$ cat src/rtl/mult_datapath.sv
// Shift-add multiplier datapath driven by an external control FSM.
// Holds the operand/accumulator registers, the step counter and the result register.
module mult_datapath #(
  parameter int WIDTH = 8
) (
  input  logic                 clk,
  input  logic                 rst,
  input  logic [WIDTH-1:0]     multiplicand,
  input  logic [WIDTH-1:0]     multiplier,
  input  logic                 load,
  input  logic                 shift,
  input  logic                 clear,
  input  logic                 start_count_flag,
  output logic                 counter_flag,
  output logic [2*WIDTH-1:0]   product
);

  localparam int CW = $clog2(WIDTH) + 1;
  localparam logic [CW-1:0] CNT_LAST = CW'(WIDTH - 1);
  localparam logic [CW-1:0] CNT_MAX  = CW'(WIDTH);

  logic [2*WIDTH-1:0] a_q, a_d;
  logic [WIDTH-1:0]   b_q, b_d;
  logic [2*WIDTH-1:0] acc_q, acc_d;
  logic [CW-1:0]      cnt_q, cnt_d;
  logic [2*WIDTH-1:0] res_q, res_d;
  logic [2*WIDTH-1:0] step_sum;

  assign counter_flag = start_count_flag && (cnt_q == CNT_LAST);
  assign product      = res_q;
  assign step_sum     = b_q[0] ? (acc_q + a_q) : acc_q;

  // Command priority is load > clear > shift; res only moves on the final counted step.
  always_comb begin
    a_d   = a_q;
    b_d   = b_q;
    acc_d = acc_q;
    cnt_d = cnt_q;
    res_d = res_q;
    if (load) begin
      a_d   = {{WIDTH{1'b0}}, multiplicand};
      b_d   = multiplier;
      acc_d = '0;
      cnt_d = '0;
    end else if (clear) begin
      a_d   = '0;
      b_d   = '0;
      acc_d = '0;
      cnt_d = '0;
    end else if (shift) begin
      acc_d = step_sum;
      a_d   = a_q << 1;
      b_d   = b_q >> 1;
      if (start_count_flag && (cnt_q != CNT_MAX)) begin
        cnt_d = cnt_q + 1'b1;
      end
      if (counter_flag) begin
        res_d = step_sum;
      end
    end
  end

  always_ff @(posedge clk or negedge rst) begin
    if (!rst) begin
      a_q   <= '0;
      b_q   <= '0;
      acc_q <= '0;
      cnt_q <= '0;
      res_q <= '0;
    end else begin
      a_q   <= a_d;
      b_q   <= b_d;
      acc_q <= acc_d;
      cnt_q <= cnt_d;
      res_q <= res_d;
    end
  end

endmodule

$ cat config.mk
export PLATFORM = asap7
export DESIGN_NAME = mult_datapath
export DESIGN_NICKNAME = d
export VERILOG_FILES = /design/src/rtl/mult_datapath.sv
export SDC_FILE = /design/constraint.sdc
export NUM_CORES = 1
export LEC_CHECK = 0
export BUFFER_PORTS_ARGS = -buffer_cell BUFx2_ASAP7_75t_R
export CAP_MARGIN = 20
export CELL_PAD_IN_SITES_DETAIL_PLACEMENT = 1
export CELL_PAD_IN_SITES_GLOBAL_PLACEMENT = 2
export CORE_MARGIN = 2.5
export CORE_UTILIZATION = 37
export CORNER = BC
export DETAILED_ROUTE_END_ITERATION = 10
export MAX_ROUTING_LAYER = M5
export PLACE_DENSITY = 0.78
export SLEW_MARGIN = 20
export SYNTH_ARGS = -nofsm -noshare
export SYNTH_HDL_FRONTEND = slang
export SYNTH_SLANG_ARGS = --single-unit
$ cat constraint.sdc
# times in ps, capacitances in fF
create_clock -name clk -period 270 [get_ports clk]
set_input_delay 40.5 -clock clk [delete_from_list [all_inputs] [get_ports clk]]
set_output_delay 40.5 -clock clk [all_outputs]
set_load 1 [all_outputs]
* After elaboration in Yosys (flattened, before gate mapping)
Cells that the tools add are included.
Word-level totals: register bits after elaboration 60, input port bits 22, output and inout bits 17
Cells by class: bitwise operators 2, reductions and logical operators 6, multiplexer cells 14, add/sub/neg operators 2, equal/unequal tests 2
Operators with widths (number):
- 16-bit two-way mux | 7
- 8-bit two-way mux | 3
- 16-bit adder | 1
- 4-bit two-way mux | 4
- 3-bit nonzero test | 2
- 4-bit by 1-bit adder with 4-bit output (second input constant) | 1
- 4-bit by 3-bit == test with 1-bit output (second input constant) | 1
- 4-bit != test (second input constant) | 1
- 4-bit AND reduction | 1
- 1-bit logical AND | 2
- 1-bit inverter | 2
- 2-bit AND reduction | 1

* Depth between registers and ports, before layout
Gate-level depths: netlist (run 1).
depth after elaboration 6, depth in mapped cells 11, gate-level depth less buffers 9

* Worst setup path before layout (run 1)
Ideal clock, no wire load.
kind register -> register, start reg a_q[0], end reg res_q[10] (netlist: product[10]), arrival 264.2 ps, period minus slack after synthesis 279.3 ps, buffers on the path 2, setup time 15.1 ps, stages on the path, launching flop included 12, setup slack -9.3 ps, data required time 254.9 ps, cells stage by stage DFFASRHQNx1 BUFx2 NOR2x1 FAx1 MAJx2 OA221x2 OR4x1 OA211x2 BUFx6f OA211x2 OA211x2 AOI21x1
On the way: cells in the longest elaborated chain, start to end 2
Ends and longest elaborated chain:
- start: declaration | line 22 | logic [2*WIDTH-1:0] a_q, a_d;
- start signal: assignment | line 65 | a_q <= '0;
- start signal: assignment | line 71 | a_q <= a_d;
- 16-bit adder | line 31 | assign step_sum = b_q[0] ? (acc_q + a_q) : acc_q;
- 16-bit two-way mux | line 31
- end signal: assignment | line 75 | res_q <= res_d;
- end: declaration | line 26 | logic [2*WIDTH-1:0] res_q, res_d;
Every way passes these cells. A chain may end at the register's enable or synchronous reset.

* Worst setup path in the final report (run 1)
start reg acc_q[1], end reg acc_q[13]
On the way: cells in the longest elaborated chain, start to end 5
Ends and longest elaborated chain:
- start: declaration | line 24 | logic [2*WIDTH-1:0] acc_q, acc_d;
- start signal: assignment | line 67 | acc_q <= '0;
- start signal: assignment | line 73 | acc_q <= acc_d;
- 16-bit adder | line 31
- 16-bit two-way mux | line 31
- 16-bit two-way mux | line 50 | end else if (shift) begin
- 16-bit two-way mux | line 45 | end else if (clear) begin
- 16-bit two-way mux | line 40 | if (load) begin
Every way passes these cells. The select of a mux whose other input is x is not followed.

==> out/metrics.yaml, run 1 <==
status:
  status: "completed"
grt:
  m3_usage_pct: 10.9
  grt_pass1_wl_um: 2230
  use_m4_pct: 2.10
  grt_overflow: 0
  grt_pass1_vias: 4375
  grt_max_degree: 35
  top_usage_layer: "M2"
  use_m2_pct: 11.3
  grt_usage_pct: 7.00
synthesis:
  ys_ff_latch: 60
  ys.flop_type: "DFFASRHQNx1"
  synth_seq_area_share_pct: 36.7
  async_flop_share_pct: 100
  synth_cells: 456
  netlist_area_um2: 62.0
  synth_warnings: 1
  yosysUniqueCellTypes: 38
  syn_avg_cell_area_um2: 0.136
die:
  die_w_um: 17.9
  start_util_pct: 37.9
  dieArea_um2: 322
  fp-row-count: 47
  ioPinCount: 39
  die_y_um: 17.9
  core_um2: 164
timing:
  layout_min_cycle_time_ps: 265
  drv_slew: 0
  hold_ws_ps: 3.99
  maxSlewHeadroom_pct: 58.1
  grt_setup_unrepaired: "true"
  fin_crit_sh_pct: 98.2
  setup_violations: 0
  worst_slew_pin_slew_ps: 134
  timing.final.ws_setup_ps: 4.83
  skew_ps: 3.08
  hold_viol: 0
  max_freq_mhz: 3770
placed_design:
  gp_congestion: 0.568
  dpl.hpwl_um: 1020
  port_buffers: 38
  pre_cts_ws_ps: 1.91
final_layout:
  nets: 582
  areaGrowthSynthToFinish_pct: 15.5
  drive_gt1_share_pct: 35.2
  antenna_cells: 0
  fin_util_pct: 43.7
critical_path:
  end_kind: "flip-flop"
  path_common_cell: "BUFx3"
  arrival_ps: 297
  crit_chain: "BUFx3 > BUFx3 > OA211x2 > OR5x1 > AO21x1 > NAND2x1 > OA21x2 > XNOR2x2 > OAI22x1"
  crit_path_max_incr_delay_ps: 46
  cp_top_family: "compound AO/OA/AOI/OAI gates"
  cp.required_ps: 302
  start_kind: "flip-flop"
  critPathSlowestCell: "DFFASRHQNx1"
  critPathKind: "reg2reg"
  critPathBufInv: 2
  worstPathMaxFanout: 4
power_and_ir_drop:
  clockPowerShare_pct: 41.5
  p_leak_uw: 0.0419
  p_per_area_nw_per_um2: 8890
  pwr-share-seq_pct: 37.4
  p_sw_share_pct: 32.9
  power_switching_uw: 210
  peakVddDrop_uv: 2330
  p_comb_share_pct: 21.1
  internal-power_uw: 427
clock_tree:
  cts_root_buffer: "BUFx4"
  numClockSinks: 60
  clk_latency_ps: 46
  cts_tree: "built"
  clk_path_buf_depth: 2
  cts_buffers: 9
  clkTransAtPathRegs_ps: 15
  h-tree-depth: 3
routing:
  antenna_left: 0
  first_pass_iters: 4
  drtIter0Drc: 91
  drc_errors: 0
  viasPerCell: 6.72
  vias: 4411
  wl_per_cell_um: 2.12
  drt-total-wl_um: 1390
job:
  cap_viol_max_count: 0
min_path:
  hp-class: "in2reg"
-- stage by stage --
stage | TNS, ps | instance area (um2) | power, uW | cells
final | 0 | 71.6 | 637 | 656
after global routing | -1.70 | 71.6 | 661 | 656
after CTS | 0 | 71.1 | 640 | 650
after detailed placement | 0 | 69.4 | 377 | 636
after global placement | 0 | 69.4 | 375 | 636
after floorplan | -5.93 | 64.6 | 351 | 515
-- cell usage in the layout (no fill, tap or decap), drive strengths merged, types with 2 or more instances in the layout --
master and instances:
OR4 10, BUF 89, NOR2 12, TIEHI 60, OR5 2, INV 43, MAJ 9, AO21 23
AND2 19, NAND2 50, AO32 13, NAND3 2, XOR2 12, NOR3 4, OA211 23, OR2 7
OR3 21, OA22 2, XNOR2 22, AND4 6, DFFASRHQN 60, OAI22 4, OA21 9, OAI21 17
AOI21 8, AND3 29
-- path summary, 6_finish.rpt --
kind	from	to	slack (ps)	cells past startpoint
min reg2reg	product[10]$_DFFE_PN0P_	product[10]$_DFFE_PN0P_	40	1
min	multiplicand[2]	a_q[2]$_DFFE_PN0P_	4	2
max	acc_q[1]$_DFFE_PN0P_	acc_q[13]$_DFFE_PN0P_	5	9
max reg2reg	acc_q[1]$_DFFE_PN0P_	acc_q[13]$_DFFE_PN0P_	5	9
max in group asynchronous	rst	a_q[9]$_DFFE_PN0P_	194	2
min in group asynchronous	rst	product[7]$_DFFE_PN0P_	15	1
-- synthesized netlist by cell type (all sizes together) (6+ instances only) --
| library cell | n | share of area, % |
|---|---|---|
| OA211 | 23 | 4.3 |
| MAJ | 9 | 1.9 |
| OR2 | 7 | 1.0 |
| AOI21 | 8 | 1.5 |
| XOR2 | 12 | 3.1 |
| DFFASRHQN | 60 | 37 |
| AO32 | 13 | 2.4 |
| NOR2 | 12 | 1.7 |
| NAND2 | 50 | 7.1 |
| BUF | 43 | 6.0 |
| OAI21 | 17 | 3.2 |
| AND3 | 29 | 4.1 |
| OR4 | 10 | 1.6 |
| AO21 | 23 | 3.2 |
| OR3 | 21 | 3.0 |
| AND4 | 6 | 0.99 |
| OA21 | 9 | 1.5 |
| INV | 42 | 3.0 |
| XNOR2 | 22 | 5.7 |
| AND2 | 19 | 2.7 |
-- per-layer routing --
metal  routed length (um)  part of all wire, %
M6                      0                    0
M7                      0                    0
M3                    690                   50
M2                    554                   40
M5                     41                  2.9
M4                    105                  7.5
-- registers in the layout (all words and copies together) (netlist names) --
signal / cells
a_q: 16
acc_q: 16
product: 16
b_q: 8
cnt_q: 4
-- power groups by stage --
stage          Clock (uW)  Combinational (uW)  Sequential (uW)
2_1_floorplan           0                 113              238
3_3_place_gp            0                 132              243
3_5_place_dp            0                 133              243
4_1_cts               268                 134              238
5_1_grt               281                 142              239
6_report              264                 135              238
-- what timing repair did --
item,in CTS,in global routing
setup endpoints to repair,2,4
endpoints found under the hold margin,0,1
pin swaps,0,1
setup buffers,0,5
hold buffers,0,1
resized for setup,1,1
gates cloned,0,0
-- cells by family (layout without fill, tap and decap cells) --
| family | after synthesis | in the layout | synth area share (%) |
|---|---|---|---|
| buf+inv | 85 | 132 | 8.91 |
| simple gates | 162 | 162 | 24.1 |
| fa+ha+maj | 10 | 10 | 2.23 |
| xor+xnor | 34 | 34 | 8.82 |
| compound gates | 104 | 104 | 19.2 |
| flops | 60 | 60 | 36.7 |
| other cells | 1 | 60 | 0.0706 |
-- layout make-up --
| class | count | area [um2] |
|---|---|---|
| fillers | 1060 | 92.2 |
| multi-input cells | 310 | 33.7 |
| flip-flops and latches | 60 | 22.7 |
| repair buffers | 76 | 6.31 |
| well taps | 94 | 2.74 |
| tie cells | 60 | 2.62 |
| inverters | 42 | 1.87 |
| clock buffers | 13 | 1.57 |
| clock inverters | 1 | 0.0729 |
No activity file was read; power rests on OpenSTA's default activity.
==> inputs of run 2 (changes only) <==
Settings changed: CORE_ASPECT_RATIO set to 0.6.
==> out/metrics.yaml, run 2 (synthesized netlist as in run 1, its figures left out) <==
die:
  ioPinCount: 39  # unchanged
  core_um2: 162  # was 164 um2
  die_w_um: 21.7  # was 17.9 um
  die_y_um: 15.0  # was 17.9 um
  start_util_pct: 38.3  # was 37.9%
  dieArea_um2: 326  # was 322 um2
  fp-row-count: 36  # was 47
clock_tree:
  numClockSinks: 60  # unchanged
  clk_latency_ps: 46  # about the same
  clk_path_buf_depth: 2  # unchanged
  cts_tree: "built"  # unchanged
  clkTransAtPathRegs_ps: 16  # was 15 ps
  cts_buffers: 9  # unchanged
  h-tree-depth: 3  # unchanged
  cts_root_buffer: "BUFx4"  # unchanged
routing:
  drc_errors: 0  # unchanged
  antenna_left: 0  # unchanged
  dr_wl_m3_um: 562  # was 690 um
  drtIter0Drc: 93  # was 91
  m4WireLength_um: 149  # was 105 um
  drt-total-wl_um: 1460  # was 1390 um
  viasPerCell: 7.10  # was 6.72
  wl_per_cell_um: 2.30  # was 2.12 um
  first_pass_iters: 4  # unchanged
  drt-m2-wl_um: 732  # was 554 um
  vias: 4501  # was 4,411
final_layout:
  final_cell_mix: "DFFASRHQNx1, TIEHIx1, NAND2x1, INVx1, BUFx2"  # unchanged
  nets: 581  # was 582
  multi_input_area_um2: 33.7  # unchanged
  nFillCells: 1042  # was 1,060
  areaGrowthSynthToFinish_pct: 14.3  # was 15.5%
  drive_gt1_share_pct: 35.1  # was 35.2%
  antenna_cells: 0  # unchanged
  seq_area_um2: 22.7  # unchanged
  final_cell_area_um2: 70.8  # was 71.6 um2
grt:
  grt_max_degree: 39  # was 35
  grt_pass1_wl_um: 2270  # was 2230 um
  grt_overflow: 0  # unchanged
  grt_usage_pct: 7.06  # was 7.00%
  grt_pass1_vias: 4125  # was 4,375
job:
  cap_viol_max_count: 0  # unchanged
timing:
  drv_slew: 0  # unchanged
  skew_ps: 3.15  # was 3.08 ps
  worst_slew_pin_slew_ps: 100  # was 134 ps
  fin_crit_sh_pct: 98.5  # was 98.2%
  maxSlewHeadroom_pct: 68.6  # was 58.1%
  grt_setup_unrepaired: "true"  # unchanged
  hold_viol: 0  # unchanged
  layout_min_cycle_time_ps: 266  # was 265 ps
  setup_violations: 0  # unchanged
  max_freq_mhz: 3760  # was 3770 MHz
  timing.final.ws_setup_ps: 4.14  # was 4.83 ps
critical_path:
  cp.required_ps: 312  # was 302 ps
  worstPathMaxFanout: 6  # was 4
  critPathKind: "reg2reg"  # unchanged
  reg2reg_slack_ps: 4  # was 5 ps
  end_kind: "flip-flop"  # unchanged
  crit_chain: "INVx2 > FAx1 > MAJx2 > OA221x2 > OR4x1 > OA211x2 > BUFx6f > OA21x2 > OR4x1 > AND3x2"  # was BUFx3 > BUFx3 > OA211x2 > OR5x1 > AO21x1 > NAND2x1 > OA21x2 > XNOR2x2 > OAI22x1
  critPathBufInv: 2  # unchanged
  crit_path_max_incr_delay_ps: 47  # was 46 ps
  critPathSlowestCell: "DFFASRHQNx1"  # unchanged
  reg2reg_to: "product[12]$_DFFE_PN0P_"  # was acc_q[13]$_DFFE_PN0P_
  start_kind: "flip-flop"  # unchanged
  arrival_ps: 308  # was 297 ps
  r2r-start: "acc_q[1]$_DFFE_PN0P_"  # unchanged
  cp_top_family: "compound AO/OA/AOI/OAI gates"  # unchanged
  rr_worst_depth: 10  # was 9
  path_common_cell: "OR4x1"  # was BUFx3
placed_design:
  port_buffers: 38  # unchanged
  pre_cts_ws_ps: 1.55  # was 1.91 ps
  gp_congestion: 0.584  # was 0.568
  placed_cell_area_um2: 68.7  # was 69.4 um2
  dpl.hpwl_um: 1130  # was 1020 um
power_and_ir_drop:
  p_leak_uw: 0.0415  # was 0.0419 uW
  p_per_area_nw_per_um2: 9000  # was 8890 nW/um2
  peakVddDrop_uv: 2510  # was 2330 uV
status:
  status: "completed"  # unchanged
min_path:
  hp-class: "in2async"  # was in2reg
==> run 2: changes by cell type in the layout (fill, tap and decap cells not counted) <==
cell | previous run | this run
BUFx12 | 1 | 0
BUFx2 | 40 | 41
BUFx6f | 4 | 3
BUFx8 | 2 | 3
INVx1 | 40 | 41
INVx2 | 2 | 1
==> run 2: repair_timing <==
item / 4_1_cts / 5_1_grt
setup buffers: 0 / 4
endpoints found under the hold margin: 1 / 0
gates resized for setup: 0 / 1
hold buffers: 1 / 0
endpoints found under the setup margin: 1 / 4
pin swaps: 1 / 1
==> run 2: how the worst max path moves through the flow <==
stage	startpoint	to	slack, ps	depth (start not counted)
2_1_floorplan	a_q[0]$_DFFE_PN0P_	product[10]$_DFFE_PN0P_	-6	11
3_3_place_gp	acc_q[1]$_DFFE_PN0P_	product[12]$_DFFE_PN0P_	5	10
3_5_place_dp	acc_q[1]$_DFFE_PN0P_	product[12]$_DFFE_PN0P_	2	10
4_1_cts	a_q[0]$_DFFE_PN0P_	product[12]$_DFFE_PN0P_	-0.09	10
5_1_grt	acc_q[1]$_DFFE_PN0P_	product[12]$_DFFE_PN0P_	-3	10
6_report	acc_q[1]$_DFFE_PN0P_	product[12]$_DFFE_PN0P_	4	10
==> run 2: cell type report <==
class,count,share of cell area [%]
multi-input combinational,310,47.6
sequential,60,32.1
timing repair buffer,75,8.71
tie,60,3.71
tap,72,2.96
inverter,42,2.61
clock buffer,14,2.24
clock inverter,1,0.103
==> run 2: per-layer routing <==
layer | vias up | track usage (%) | part of all wire, %
M1 | 1696 | - | -
M2 | 2574 | 14.8 | 50
M3 | 212 | 8.38 | 38
M4 | 19 | 2.46 | 10
M5 | 0 | 0.984 | 1.2
M6 | 0 | - | 0
M7 | - | - | 0
==> run 2: power breakdown <==
group          switching [uW]  internal, uW  leakage (uW)  total (uW)
Sequential               13.5           225       0.00641         239
Clock                     122           140       0.00128         262
Combinational            77.1          58.8        0.0338         136
==> run 2: per-stage QoR <==
| stage | utilization [%] | hold WS (ps) | power, uW | setup TNS, ps | instances |
|---|---|---|---|---|---|
| floorplan | - | 23.6 | 351 | -5.93 | 515 |
| global placement | 42.5 | 41.9 | 377 | 0 | 614 |
| detailed placement | 42.5 | 41.8 | 378 | 0 | 614 |
| CTS | 43.6 | 1.91 | 640 | -0.0866 | 630 |
| global route | 43.8 | 0.480 | 661 | -3.97 | 634 |
| finish | 43.8 | 3.21 | 637 | 0 | 634 |
==> inputs of run 3 (changes only) <==
Settings changed: MAX_ROUTING_LAYER M5 to unset.
==> out/metrics.yaml, run 3 (synthesized netlist as in run 1, its figures left out) <==
power_and_ir_drop:
  peakVddDrop_uv: 2430  # was 2510 uV
  p_leak_uw: 0.0416  # was 0.0415 uW
  power_switching_uw: 212  # was 213 uW
  clockPowerShare_pct: 41.1  # was 41.2%
  pwr-share-seq_pct: 37.5  # about the same
  p_sw_share_pct: 33.3  # was 33.4%
  p_per_area_nw_per_um2: 8980  # was 9000 nW/um2
  internal-power_uw: 425  # was 424 uW
  p_comb_share_pct: 21.4  # was 21.3%
  totalPowerFinal_uw: 636  # was 637 uW
die:
  die_y_um: 15.0  # unchanged
  dieArea_um2: 326  # unchanged
  core_um2: 162  # unchanged
  start_util_pct: 38.3  # unchanged
  ioPinCount: 39  # unchanged
  die_w_um: 21.7  # unchanged
  fp-row-count: 36  # unchanged
critical_path:
  crit_chain: "INVx2 > FAx1 > MAJx2 > OA221x2 > OR4x1 > OA211x2 > BUFx6f > OA21x2 > OR4x1 > AND3x2"  # unchanged
  crit_path_max_incr_delay_ps: 46  # was 47 ps
  path_common_cell: "OR4x1"  # unchanged
  critPathSlowestCell: "DFFASRHQNx1"  # unchanged
  end_kind: "flip-flop"  # unchanged
  worstPathMaxFanout: 6  # unchanged
  arrival_ps: 308  # about the same
  cp.required_ps: 312  # about the same
  start_kind: "flip-flop"  # unchanged
  critPathKind: "reg2reg"  # unchanged
routing:
  antenna_left: 0  # unchanged
  wl_per_cell_um: 2.32  # was 2.30 um
  vias: 4515  # was 4,501
  drtIter0Drc: 94  # was 93
  drt-total-wl_um: 1470  # was 1460 um
  viasPerCell: 7.12  # was 7.10
  drc_errors: 0  # unchanged
  first_pass_iters: 4  # unchanged
timing:
  maxSlewHeadroom_pct: 68.3  # was 68.6%
  skew_ps: 2.84  # was 3.15 ps
  hold_ws_ps: 2.97  # was 3.21 ps
  max_freq_mhz: 3770  # was 3760 MHz
  layout_min_cycle_time_ps: 265  # was 266 ps
  hold_viol: 0  # unchanged
  drv_slew: 0  # unchanged
  grt_setup_unrepaired: "true"  # unchanged
  fin_crit_sh_pct: 98.2  # was 98.5%
  worst_slew_pin_slew_ps: 101  # was 100 ps
  setup_violations: 0  # unchanged
placed_design:
  placedCellCount: 614  # unchanged
  gp_congestion: 0.541  # was 0.584
  dpl.hpwl_um: 1130  # about the same
  port_buffers: 38  # unchanged
clock_tree:
  cts_buffers: 9  # unchanged
  h-tree-depth: 3  # unchanged
  cts_tree: "built"  # unchanged
  clk_path_buf_depth: 2  # unchanged
  clk_latency_ps: 46  # about the same
  numClockSinks: 60  # unchanged
  cts_root_buffer: "BUFx4"  # unchanged
  clkTransAtPathRegs_ps: 16  # about the same
  hold_buffers: 0  # was 1
final_layout:
  areaGrowthSynthToFinish_pct: 14.3  # about the same
  drive_gt1_share_pct: 35.1  # unchanged
  stdcell_count: 634  # unchanged
  antenna_cells: 0  # unchanged
  nets: 581  # unchanged
  final_cell_mix: "DFFASRHQNx1, TIEHIx1, NAND2x1, INVx1, BUFx2"  # unchanged
min_path:
  hp-class: "in2async"  # unchanged
grt:
  grt_overflow: 0  # unchanged
  grt_max_degree: 39  # unchanged
  grt_usage_pct: 5.46  # was 7.06%
  grt_pass1_vias: 4124  # was 4,125
  grt_pass1_wl_um: 2270  # about the same
job:
  cap_viol_max_count: 0  # unchanged
status:
  status: "completed"  # unchanged
run 3: changes by cell type in the layout (fill, tap and decap cells not counted):
cell,delta
BUFx2,-1
BUFx3,+1
run 3: final cells by class:
type	count	area, um2
fillers	1027	90.8
multi-input cells	310	33.7
flip-flops and latches	60	22.7
repair buffers	75	6.18
tie cells	60	2.62
well taps	72	2.10
inverters	42	1.85
clock buffers	14	1.59
clock inverters	1	0.0729
run 3: final timing paths:
| check | cells after the start | slack [ps] | startpoint | to |
|---|---|---|---|---|
| setup / recovery | 10 | 5 | acc_q[1]$_DFFE_PN0P_ | product[12]$_DFFE_PN0P_ |
| min in group clk | 2 | 3 | clear | acc_q[11]$_DFFE_PN0P_ |
| max in group asynchronous | 2 | 190 | rst | acc_q[1]$_DFFE_PN0P_ |
| hold / removal | 1 | 3 | rst | acc_q[15]$_DFFE_PN0P_ |
| hold reg to reg | 1 | 43 | product[10]$_DFFE_PN0P_ | product[10]$_DFFE_PN0P_ |
| setup reg to reg | 10 | 5 | acc_q[1]$_DFFE_PN0P_ | product[12]$_DFFE_PN0P_ |
run 3: what timing repair did:
action | in CTS | in global routing
gates resized for setup | 0 | 1
setup endpoints to repair | 1 | 6
pin swaps | 1 | 1
hold endpoints to repair | 0 | 0
setup buffers | 0 | 5
run 3: stage by stage:
step                TNS (ps)  setup WS [ps]  area [um2]  utilization [%]
floorplan              -5.93          -5.93        64.6                -
global placement           0           4.98        68.7             42.5
detailed placement         0           2.21        68.7             42.5
CTS                        0          0.754        70.4             43.5
global route          -0.928         -0.928        70.8             43.8
finish                     0           4.80        70.8             43.8
run 3: worst max-delay path, delay by kind of cell (launching register included):
kind | cells | cell delay, ps
compound gates | 3 | 71
fa+ha+maj | 2 | 49
buf+inv | 2 | 29
flops | 1 | 46
simple gates | 3 | 65
run 3: per-layer routing:
metal | GRT usage, % | vias up | routed length (um)
M1 | - | 1695 | -
M2 | 14.6 | 2597 | 737
M3 | 8.47 | 201 | 559
M4 | 2.67 | 22 | 149
M5 | 1.03 | 0 | 22
M6 | 0 | 0 | 0
M7 | 0 | - | 0
run 3: power groups by stage:
stage	sequential, uW	combinational [uW]	clock, uW
final	239	136	261
after global routing	239	144	278
after CTS	239	134	267
after detailed placement	245	134	0
after global placement	244	132	0
after floorplan	238	113	0
